File: config.mk
export PLATFORM = asap7
export DESIGN_NAME = regfile_port_arbiter
export DESIGN_NICKNAME = d
export VERILOG_FILES = /design/src/rtl/regfile_port_arbiter.sv
export SDC_FILE = /design/constraint.sdc
export NUM_CORES = 1
export LEC_CHECK = 0
export BUFFER_PORTS_ARGS = -buffer_cell BUFx2_ASAP7_75t_R
export CORE_MARGIN = 1
export CORE_UTILIZATION = 44
export CORNER = TC
export CTS_BUF_LIST = BUFx8_ASAP7_75t_R
export CTS_CLUSTER_DIAMETER = 8
export CTS_CLUSTER_SIZE = 12
export DETAILED_ROUTE_END_ITERATION = 8
export PLACE_DENSITY = 0.89
export SETUP_SLACK_MARGIN = 5.0
export SYNTH_ARGS = -nofsm -noshare
export SYNTH_HDL_FRONTEND = slang
export SYNTH_SLANG_ARGS = --single-unit
File: constraint.sdc
# times in ps, capacitances in fF
create_clock -name clk -period 690 [get_ports clk]
set_input_delay 103.5 -clock clk [delete_from_list [all_inputs] [get_ports clk]]
set_output_delay 103.5 -clock clk [all_outputs]
set_load 0.5 [all_outputs]
File: src/rtl/regfile_port_arbiter.sv
// Arbitrates two writeback requesters and one operand-read requester onto a
// single-ported register file, with RAW hazard blocking and read anti-starvation.
module regfile_port_arbiter #(
  parameter int unsigned STARVE_LIMIT = 4
) (
  input  logic        clk,
  input  logic        rst,
  input  logic        wr0_valid,
  output logic        wr0_ready,
  input  logic [4:0]  wr0_addr,
  input  logic [31:0] wr0_data,
  input  logic        wr1_valid,
  output logic        wr1_ready,
  input  logic [4:0]  wr1_addr,
  input  logic [31:0] wr1_data,
  input  logic        rd_valid,
  output logic        rd_ready,
  input  logic [4:0]  rd_addr1,
  input  logic [4:0]  rd_addr2,
  output logic        rsp_valid,
  output logic        rf_write_read_ena,
  output logic [4:0]  rf_write_reg_addr,
  output logic [31:0] rf_data_in,
  output logic [4:0]  rf_read_reg1_addr,
  output logic [4:0]  rf_read_reg2_addr
);

  localparam int unsigned CNT_W  = 4;
  localparam int unsigned ADDR_W = 5;
  localparam int unsigned DATA_W = 32;

  logic             rr_ptr;
  logic [CNT_W-1:0] starve_cnt;
  logic             wr0_hit;
  logic             wr1_hit;
  logic             hazard;
  logic             starved;
  logic             any_wr;
  logic             gnt_rd;
  logic             gnt_wr0;
  logic             gnt_wr1;

  // Grant selection; x0 destinations never create a RAW dependency.
  always_comb begin
    wr0_hit = wr0_valid && (wr0_addr != '0) && ((wr0_addr == rd_addr1) || (wr0_addr == rd_addr2));
    wr1_hit = wr1_valid && (wr1_addr != '0) && ((wr1_addr == rd_addr1) || (wr1_addr == rd_addr2));
    hazard  = rd_valid && (wr0_hit || wr1_hit);
    starved = (starve_cnt == CNT_W'(STARVE_LIMIT));
    any_wr  = wr0_valid || wr1_valid;
    gnt_rd  = 1'b0;
    gnt_wr0 = 1'b0;
    gnt_wr1 = 1'b0;
    if (!rst) begin
      if (rd_valid && !hazard && (starved || !any_wr)) begin
        gnt_rd = 1'b1;
      end else if (wr0_valid && wr1_valid) begin
        gnt_wr0 = !rr_ptr;
        gnt_wr1 = rr_ptr;
      end else begin
        gnt_wr0 = wr0_valid;
        gnt_wr1 = wr1_valid;
      end
    end
  end

  assign wr0_ready = gnt_wr0;
  assign wr1_ready = gnt_wr1;
  assign rd_ready  = gnt_rd;

  // Idle drives a write of zero to x0 so the file's read data is held.
  always_comb begin
    rf_write_read_ena = 1'b1;
    rf_write_reg_addr = '0;
    rf_data_in        = '0;
    rf_read_reg1_addr = '0;
    rf_read_reg2_addr = '0;
    if (gnt_rd) begin
      rf_write_read_ena = 1'b0;
      rf_read_reg1_addr = rd_addr1;
      rf_read_reg2_addr = rd_addr2;
    end else if (gnt_wr0) begin
      rf_write_reg_addr = ADDR_W'(wr0_addr);
      rf_data_in        = DATA_W'(wr0_data);
    end else if (gnt_wr1) begin
      rf_write_reg_addr = ADDR_W'(wr1_addr);
      rf_data_in        = DATA_W'(wr1_data);
    end
  end

  always_ff @(posedge clk or posedge rst) begin
    if (rst) begin
      rr_ptr     <= 1'b0;
      starve_cnt <= '0;
      rsp_valid  <= 1'b0;
    end else begin
      rsp_valid <= gnt_rd;
      if (gnt_wr0) begin
        rr_ptr <= 1'b1;
      end else if (gnt_wr1) begin
        rr_ptr <= 1'b0;
      end
      if (gnt_rd || !rd_valid) begin
        starve_cnt <= '0;
      end else if (starve_cnt < CNT_W'(STARVE_LIMIT)) begin
        starve_cnt <= starve_cnt + CNT_W'(1);
      end
    end
  end

endmodule

==> results of run 1 <==
==> worst min path at each step <==
stage,end,startpoint
after global placement,starve_cnt[3],starve_cnt[3]
final,starve_cnt[2],starve_cnt[2]
after detailed placement,starve_cnt[2],starve_cnt[2]
after CTS,starve_cnt[2],starve_cnt[2]
after floorplan,starve_cnt[3],starve_cnt[3]
after global routing,starve_cnt[2],starve_cnt[2]
==> cells in the final DEF, fill, tap and decap left out, drive strengths merged, types with 3 or more instances in the layout <==
master and n:
OR5 6, DFFASRHQN 6, INV 10, AOI211 3, AO22 37, TIEHI 6, BUF 143, NAND2 5
AO21 3, AND2 51, OR3 3, XOR2 20
==> routing by layer <==
metal,share of wire,wire (um),vias up
M7,0,0,-
M6,0,0,0
M5,0.10,69,0
M4,0.15,102,64
M3,0.41,271,223
M2,0.34,225,1083
M1,-,-,873
==> flip-flops by register name, indices dropped and copies added, names as in the netlist <==
| name | cells |
|---|---|
| rr_ptr | 1 |
| starve_cnt | 4 |
| rsp_valid | 1 |
==> stage by stage <==
step           total power, mW  setup WS (ps)
3_5_place_dp           0.06107          230.6
5_1_grt                0.08316          217.5
3_3_place_gp           0.06050          234.2
6_report               0.07994          228.4
4_1_cts                0.08000          231.3
2_1_floorplan          0.04307          299.7
==> cells by family after synthesis <==
group                  Yosys count  synth area share
AND/OR/NAND/NOR                 72            0.3384
buffers and inverters           23           0.07775
XOR/XNOR                        21            0.1663
flip-flops                       6            0.1123
other                            1          0.002160
AO/OA/AOI/OAI                   47            0.3031
==> layout make-up <==
| type | instances | share of cell area |
|---|---|---|
| multi-input cells | 140 | 0.5199 |
| repair buffers | 140 | 0.3244 |
| flip-flops and latches | 6 | 0.07229 |
| well taps | 48 | 0.04449 |
| clock buffers | 3 | 0.01668 |
| inverters | 10 | 0.01390 |
| tie cells | 6 | 0.008341 |
==> power groups by stage <==
stage               Sequential [mW]  Combinational, mW  Clock, mW
finish                       0.0101             0.0510     0.0189
global route                 0.0102             0.0535     0.0195
CTS                          0.0101             0.0511     0.0188
detailed placement           0.0102             0.0509          0
global placement             0.0101             0.0504          0
floorplan                   0.00996             0.0331          0
==> worst max-delay path: stages <==
cell and delay, ps:
BUFx2 21, XOR2x2 28, OR5x1 53, NAND2x1 17
AO222x2 74, AND2x2 35, BUFx2 18
==> Yosys cell counts (3+ instances only) <==
cell	number
AND2x2	51
AO21x1	3
AO22x1	37
AOI211x1	3
BUFx2	12
DFFASRHQNx1	6
INVx1	10
NAND2x1	5
OR3x1	3
OR5x1	6
XOR2x2	20
==> metrics.txt, run 1 <==
IO Pins=approximately 140; Net Switching=~0.025 mW; antenna diode count=0; FMAX=2166 MHz; DIE HEIGHT=8.784 um; via count=approximately 2.2k; Synth Area per Inst=about 0.12 um^2; Congestion Overflow GR=0; layout cell share with drive strength beyond 1=0.7180; hold_buf cts=0; busiest grt layer=M2; hold_ws=about 70 ps; DP HPWL=565 um; yosys warns=1; Hold Crit Class=register to register; R2R Path Start=starve_cnt[0]; CP required=~590 ps; largest net degree at the start of global routing=~40; area delta synth->final=55.36%; post-synthesis register bit count=6; post_cts resized=0; GR Util M3=0.1954; Post-CTS Setup Repair Bufs=0; Residual DRC=0; post-layout min period=461.6 ps; First-pass DRT Iterations=2; CTS Root Cell=BUFx8; Bufs on Longest Clock Path=2; final worst path period share=0.6690; Top FF cell, synth=DFFASRHQNx1; clock buffer count from CTS=3; CP Launch Type=input port; Die ar.=between 70 and 80 um^2; sw frac=0.3172; fillcell total=244; Area after DPL=30.94 um^2; RSZ-0062 raised after global routing=no; CP Capture Type=primary output; Hold Crit Depth=1; status=finished, final reports clean; largest area contributor in the netlist=AO22x1; CTS H-tree depth=1; Final Hold Viols=0; M4 Use GR=0.05362; Core Footprint=roughly 44 um^2; Setup Viol. Count Final=0; Mapped Cells=170; Inst Count DP=350; Worst-path clk slew=approximately 9.7 ps; Post-Syn Area=20.25 um^2; Comb pwr share=0.638; Final nets=396; Die Wd=a little under 9 um; CTS tree=built; asr flop ratio synth=1.000; routed len/inst=~1.9 um; crit path to=rf_data_in[2]; worst-margin pin slew=around 190 ps; FF-to-FF setup slack=just over 400 ps; Rows=24; vias per cell=approximately 6.4; wire length of the first global-routing pass=slightly above 1000 um; fin cells=roughly 350; vias in the first global route=2,165; Worst Path Arrival=between 300 and 400 ps; All-Layer GR Usage=0.1042; internal power=around 0.055 mW; clock power share=0.236; leakage power=~26 nW; R2R Path End=rr_ptr; global placement routability congestion=0.5526; worst-skew pair later-pin latency=~40 ps; Netlist cell types=22; post-synth top area share=0.2397; share of power burned in registers=0.126; post-route cell area=31.46 um^2; skew final=between 0.8 and 0.9 ps; Multi-input gate area=16.36 um^2; Final ANT Viol Nets=0; FF+latch area=2.274 um^2; cells on worst reg2reg path=5; launch point of the critical path=wr0_addr[2]; DRT Wirelength=between 600 and 700 um; pwr/cell area=2541 mW/mm^2; sequential element share of the synthesized area=0.1123; post-layout util=0.7193; crit-path max FO=40; max cap viols=0; clock sinks=6; GRT M2 Usage=0.2099; DR iter-0 viols=84; initial core utilization=0.4630; I/O Buffers=140; max_slew headroom=0.3985; post-route setup TNS=0 ps; Final Max Slew Viols=0; Area contributors post-synth=AO22x1, AND2x2, XOR2x2; Worst Path Class, Setup=input port to primary output; peak supply drop=854.1 uV
Note: power is estimated with default switching activity, not from simulation.
==> run 2: changes to the inputs <==
Settings changed: CORE_UTILIZATION 44 to 41, PLACE_DENSITY 0.89 to 0.84.
Clock period 690 ps to 455 ps, I/O delays scaled along.
==> run 2 against run 1 <==
Clock power increased by 50%; hold slack worse by 22 ps; sequential cell count did not move; non-clock buffer count increased by 1; critical path type is now register to primary output.
==> metrics.txt, run 2 (synthesized netlist as in run 1, its figures left out) <==
post-layout min period=403.8 ps; busiest grt layer=M2 (unchanged); via count=2,167 (was 2,243); antenna diode count=0 (unchanged); sw frac=0.3119 (was 0.3172); slowest cell on the critical path=AO222x2 (unchanged); Core Footprint=47.02 um^2 (was 43.74 um^2); layout cell share with drive strength beyond 1=0.7190 (was 0.7180); crit-path cells=AND2x2 -> AO32x1 -> NAND2x1 -> AO222x2 -> AND2x2 -> BUFx2 (was BUFx2 -> XOR2x2 -> OR5x1 -> NAND2x1 -> AO222x2 -> AND2x2 -> BUFx2); largest net degree at the start of global routing=41 (unchanged); worst-margin pin slew=140.4 ps (was 192.5 ps); register with the most flip-flops=starve_cnt (unchanged); DIE HEIGHT=9.028 um (was 8.784 um); vias per cell=6.087 (was 6.354); Net Switching=0.03764 mW (was 0.02536 mW); DR WL M4=130 um (was 102 um); Die Wd=9.028 um (was 8.784 um); Setup Viol. Count Final=0 (unchanged); IO Pins=141 (unchanged); max_slew headroom=0.5613 (was 0.3985); CP required=387 ps (was 587 ps); leakage power=26.31 nW (was 26.20 nW); status=finished, final reports clean (unchanged); Final nets=397 (was 396); clock sinks=6 (unchanged); DRT Wirelength=650 um (was 668 um); final worst path period share=0.8875; Worst-path clk slew=9 ps (was 10 ps); share of power burned in registers=0.127 (was 0.126); Post-CTS Setup Repair Bufs=0 (unchanged); max cap viols=0 (unchanged); area delta synth->final=56.08% (was 55.36%); crit-path max FO=40 (unchanged); Hold Crit Class=input port to async pin (was register to register); Largest register FFs=4 (unchanged); routed len/inst=1.826 um (was 1.892 um); M3 wire len=253 um (was 271 um); Worst Path Buf+Inv=1 (was 2); CTS H-tree depth=1 (unchanged); pwr/cell area=3818 mW/mm^2 (was 2541 mW/mm^2); Final ANT Viol Nets=0 (unchanged); CP Capture Type=primary output (unchanged); Worst Path Class, Setup=register to primary output (was input port to primary output); initial core utilization=0.4307 (was 0.4630); Rows=25 (was 24); delay-heaviest family, CP=compound AO/OA/AOI/OAI gates (was simple AND/OR/NAND/NOR gates); DR iter-0 viols=31 (was 84); internal power=0.08301 mW (was 0.05456 mW); clock power share=0.235 (was 0.236); wire length of the first global-routing pass=956 um (was 1030 um); global placement routability congestion=0.5319 (was 0.5526); Congestion Overflow GR=0 (unchanged); clock buffer count from CTS=3 (unchanged); biggest regs=starve_cnt (4), rr_ptr (1), rsp_valid (1) (unchanged); post_cts resized=0 (unchanged); Residual DRC=0 (unchanged); Die ar.=81.50 um^2 (was 77.16 um^2); First-pass DRT Iterations=2 (unchanged); most frequent cells in the layout=BUFx2, AND2x2, AO22x1 (unchanged); worst-skew pair later-pin latency=41 ps (about the same); M4 Use GR=0.05260 (was 0.05362); vias in the first global route=2,086 (was 2,165); post-layout util=0.6722 (was 0.7193); Final Max Slew Viols=0 (unchanged); peak supply drop=1473 uV (was 854.1 uV); CTS Root Cell=BUFx8 (unchanged); Worst Path Arrival=336 ps (was 358 ps); Crit path top cell by count=AND2x2 (was BUFx2); hold_buf cts=0 (unchanged); post-route setup TNS=0 ps (unchanged); Comb pwr share=0.638 (about the same); RSZ-0062 raised after global routing=no (unchanged); CP Launch Type=register (was input port); wl on M2=195 um (was 225 um); max incr delay on CP=85 ps (was 74 ps); skew final=0.6331 ps (was 0.8720 ps); GR Util M3=0.1746 (was 0.1954); Final Hold Viols=0 (unchanged); Bufs on Longest Clock Path=2 (unchanged); CTS tree=built (unchanged); GRT M2 Usage=0.1838 (was 0.2099); DP HPWL=563.1 um (was 565 um); All-Layer GR Usage=0.09257 (was 0.1042); FMAX=roughly 2500 MHz; commonest non-fill, non-tap cell in the layout=BUFx2 (unchanged); I/O Buffers=140 (unchanged)
-- run 2: cell types whose count changed in the layout (fill, tap and decap cells not counted), sizes merged --
cell	before	now
BUF	143	144
-- run 2: routing by layer --
| layer | share of wire | vias to the layer above |
|---|---|---|
| M2 | 0.30 | 1014 |
| M1 | - | 875 |
| M7 | 0 | - |
| M5 | 0.11 | 0 |
| M6 | 0 | 0 |
| M3 | 0.39 | 209 |
| M4 | 0.20 | 69 |
-- run 2: layout make-up --
type,instances,area [um^2]
inverters,10,0.4374
clock buffers,3,0.5249
flip-flops and latches,6,2.274
well taps,50,1.458
repair buffers,141,10.29
fillers,273,15.41
tie cells,6,0.2624
multi-input cells,140,16.36
-- run 2: stage by stage --
stage / setup WS [ps] / total power [mW] / hold WS [ps] / cells / cell area [um^2]
floorplan: 135.2 / 0.06531 / 62.95 / 175 / 20.47
global placement: 68.95 / 0.09207 / 66.05 / 353 / 31.08
detailed placement: 68.52 / 0.09283 / 67.23 / 353 / 31.08
CTS: 54.61 / 0.1215 / 45.95 / 356 / 31.61
global route: 39.51 / 0.1261 / 47.25 / 356 / 31.61
finish: 51.18 / 0.1207 / 46.38 / 356 / 31.61
-- run 2: final timing paths --
check / depth (start not counted) / end / slack (ps) / startpoint
max in group asynchronous: 2 / starve_cnt[1] / 390 / rst
setup / recovery: 6 / rf_data_in[24] / 51 / starve_cnt[0]
setup reg to reg: 5 / rr_ptr / 183 / starve_cnt[0]
hold reg to reg: 1 / starve_cnt[3] / 67 / starve_cnt[3]
min in group clk: 3 / rr_ptr / 58 / rst
hold / removal: 2 / rr_ptr / 46 / rst
-- run 2: worst register-to-register path: stages (launching register included) --
cell and delay, ps:
DFFASRHQNx1 69, AND2x2 26, AO32x1 33, NAND2x1 12, AO222x2 85, AOI211x1 27
-- run 2: power groups by stage --
stage / clock, mW / combinational [mW] / sequential [mW]
6_report: 0.0283 / 0.0770 / 0.0153
5_1_grt: 0.0296 / 0.0810 / 0.0155
4_1_cts: 0.0287 / 0.0775 / 0.0153
3_5_place_dp: 0 / 0.0774 / 0.0155
3_3_place_gp: 0 / 0.0767 / 0.0154
2_1_floorplan: 0 / 0.0502 / 0.0151
==> run 3: changes to the inputs <==
Settings changed: CORE_UTILIZATION 41 to 29, CTS_BUF_LIST BUFx8_ASAP7_75t_R to unset, HOLD_SLACK_MARGIN set to 5.0, PLACE_DENSITY 0.84 to unset.
==> run 3 against run 2 <==
Final cell count is 2.8% higher; clock skew rose by 1.4 ps; die area up 32%; total power decreased by 13%; non-clock buffer count did not move; maximum frequency about the same; critical path depth is the same; routed wire length is 1.5% higher; register-to-register slack got worse by 10 ps; clock power shrank 57%; core utilization shrank 20 points.
==> metrics.txt, run 3 (synthesized netlist as in run 1, its figures left out) <==
post-layout util=0.4699 (was 0.6722); final worst path period share=0.8870 (was 0.8875); Residual DRC=0 (unchanged); wl on M2=246 um (was 195 um); Crit path top cell by count=AND2x2 (unchanged); Final Hold Viols=0 (unchanged); I/O Buffers=140 (unchanged); register with the most flip-flops=starve_cnt (unchanged); First-pass DRT Iterations=2 (unchanged); Worst Path Arrival=335 ps (was 336 ps); Area after DPL=31.43 um^2 (was 31.08 um^2); pwr/cell area=3318 mW/mm^2 (was 3818 mW/mm^2); CTS tree=built (unchanged); DR WL M4=98 um (was 130 um); wire length of the first global-routing pass=1034 um (was 956 um); biggest regs=starve_cnt (4), rr_ptr (1), rsp_valid (1) (unchanged); max incr delay on CP=84 ps (was 85 ps); FMAX=2478 MHz (was 2476 MHz); post-layout min period=403.6 ps (was 403.8 ps); CTS H-tree depth=1 (unchanged); worst-margin pin slew=127.1 ps (was 140.4 ps); CP Capture Type=primary output (unchanged); Worst Path Class, Setup=register to primary output (unchanged); routed len/inst=1.803 um (was 1.826 um); Final ANT Viol Nets=0 (unchanged); Final Max Slew Viols=0 (unchanged); Core Footprint=67.36 um^2 (was 47.02 um^2); hold_buf cts=0 (unchanged); area delta synth->final=56.30% (was 56.08%); DP HPWL=560.6 um (was 563.1 um); post-route cell area=31.65 um^2 (was 31.61 um^2); commonest non-fill, non-tap cell in the layout=BUFx2 (unchanged); Inst Count DP=363 (was 353); DRT Wirelength=660 um (was 650 um); Hold Crit Class=input port to async pin (unchanged); DR iter-0 viols=54 (was 31); via count=2,093 (was 2,167); initial core utilization=0.3007 (was 0.4307); Post-CTS Setup Repair Bufs=0 (unchanged); vias in the first global route=2,049 (was 2,086); leakage power=25.91 nW (was 26.31 nW); DIE HEIGHT=10.36 um (was 9.028 um); largest net degree at the start of global routing=41 (unchanged); Largest register FFs=4 (unchanged); status=finished, final reports clean (unchanged); Multi-input gate area=16.36 um^2 (unchanged); Final nets=397 (unchanged); crit-path cells=AND2x2 -> AO32x1 -> NAND2x1 -> AO222x2 -> AND2x2 -> BUFx2 (unchanged); FF+latch area=2.274 um^2 (unchanged); Congestion Overflow GR=0 (unchanged); post-route setup TNS=0 ps (unchanged); RSZ-0062 raised after global routing=no (unchanged); fillcell total=382 (was 273); All-Layer GR Usage=0.07302 (was 0.09257); crit-path max FO=40 (unchanged); vias per cell=5.719 (was 6.087); Rows=30 (was 25); max cap viols=0 (unchanged); post_cts resized=0 (unchanged); global placement routability congestion=0.5221 (was 0.5319); Bufs on Longest Clock Path=2 (unchanged); antenna diode count=0 (unchanged); max_slew headroom=0.6028 (was 0.5613); skew final=2.076 ps (was 0.6331 ps); Die Wd=10.36 um (was 9.028 um); most frequent cells in the layout=BUFx2, AND2x2, AO22x1 (unchanged); Worst-path clk slew=14 ps (was 9 ps); CTS Root Cell=BUFx2 (was BUFx8); layout cell share with drive strength beyond 1=0.7190 (unchanged); worst-skew pair later-pin latency=36 ps (was 41 ps); Die ar.=107.2 um^2 (was 81.50 um^2); CP Launch Type=register (unchanged); clock buffer count from CTS=3 (unchanged); clock sinks=6 (unchanged); fin cells=366 (was 356); CP required=387 ps (about the same); slowest cell on the critical path=AO222x2 (unchanged); Setup Viol. Count Final=0 (unchanged); IO Pins=141 (unchanged); M3 wire len=259 um (was 253 um); peak supply drop=611.5 uV (was 1473 uV)
==> run 3: cell types whose count changed in the layout (fill, tap and decap cells not counted) <==
cell    delta
BUFx3      -1
BUFx8      -3
BUFx6f     +1
BUFx2      +3
==> run 3: area by class of cell <==
cell class | count | area share
multi-input cells | 140 | 0.5168
well taps | 60 | 0.05527
tie cells | 6 | 0.008291
flip-flops and latches | 6 | 0.07186
clock buffers | 3 | 0.006909
repair buffers | 141 | 0.3270
inverters | 10 | 0.01382
==> run 3: final timing paths <==
check | end | start | slack, ps | cells after the start
min reg2reg | starve_cnt[2] | starve_cnt[2] | 67 | 1
max in group asynchronous | rr_ptr | rst | 386 | 2
max reg2reg | rr_ptr | starve_cnt[0] | 173 | 5
max | rf_data_in[24] | starve_cnt[0] | 51 | 6
min | rsp_valid | rst | 49 | 2
min in group clk | rr_ptr | rst | 62 | 3
==> run 3: worst max-delay path: cells and delay by family, from the launching register on <==
family | cells | cell delay [ps]
compound gates | 2 | 117
buf+inv | 1 | 19
flops | 1 | 71
simple gates | 3 | 81
==> run 3: stage by stage <==
step	setup WS (ps)	hold slack, ps	power, mW
global route	39.00	50.49	0.1102
floorplan	135.2	62.95	0.06531
global placement	66.28	67.39	0.09329
CTS	54.51	50.62	0.1060
finish	51.41	48.81	0.1050
detailed placement	65.56	67.16	0.09360
==> run 3: where the power goes <==
group	internal [mW]	switching [mW]	total, mW
registers	0.0134	0.00176	0.0152
logic	0.0476	0.0298	0.0775
clock network	0.00669	0.00563	0.0123
==> run 3: metal layers <==
layer / vias up / global-route usage / part of all wire
M7: - / 0 / 0
M6: 0 / 0 / 0
M5: 0 / 0.03675 / 0.085
M4: 55 / 0.04388 / 0.15
M3: 167 / 0.1248 / 0.39
M2: 996 / 0.1560 / 0.37
M1: 875 / - / -
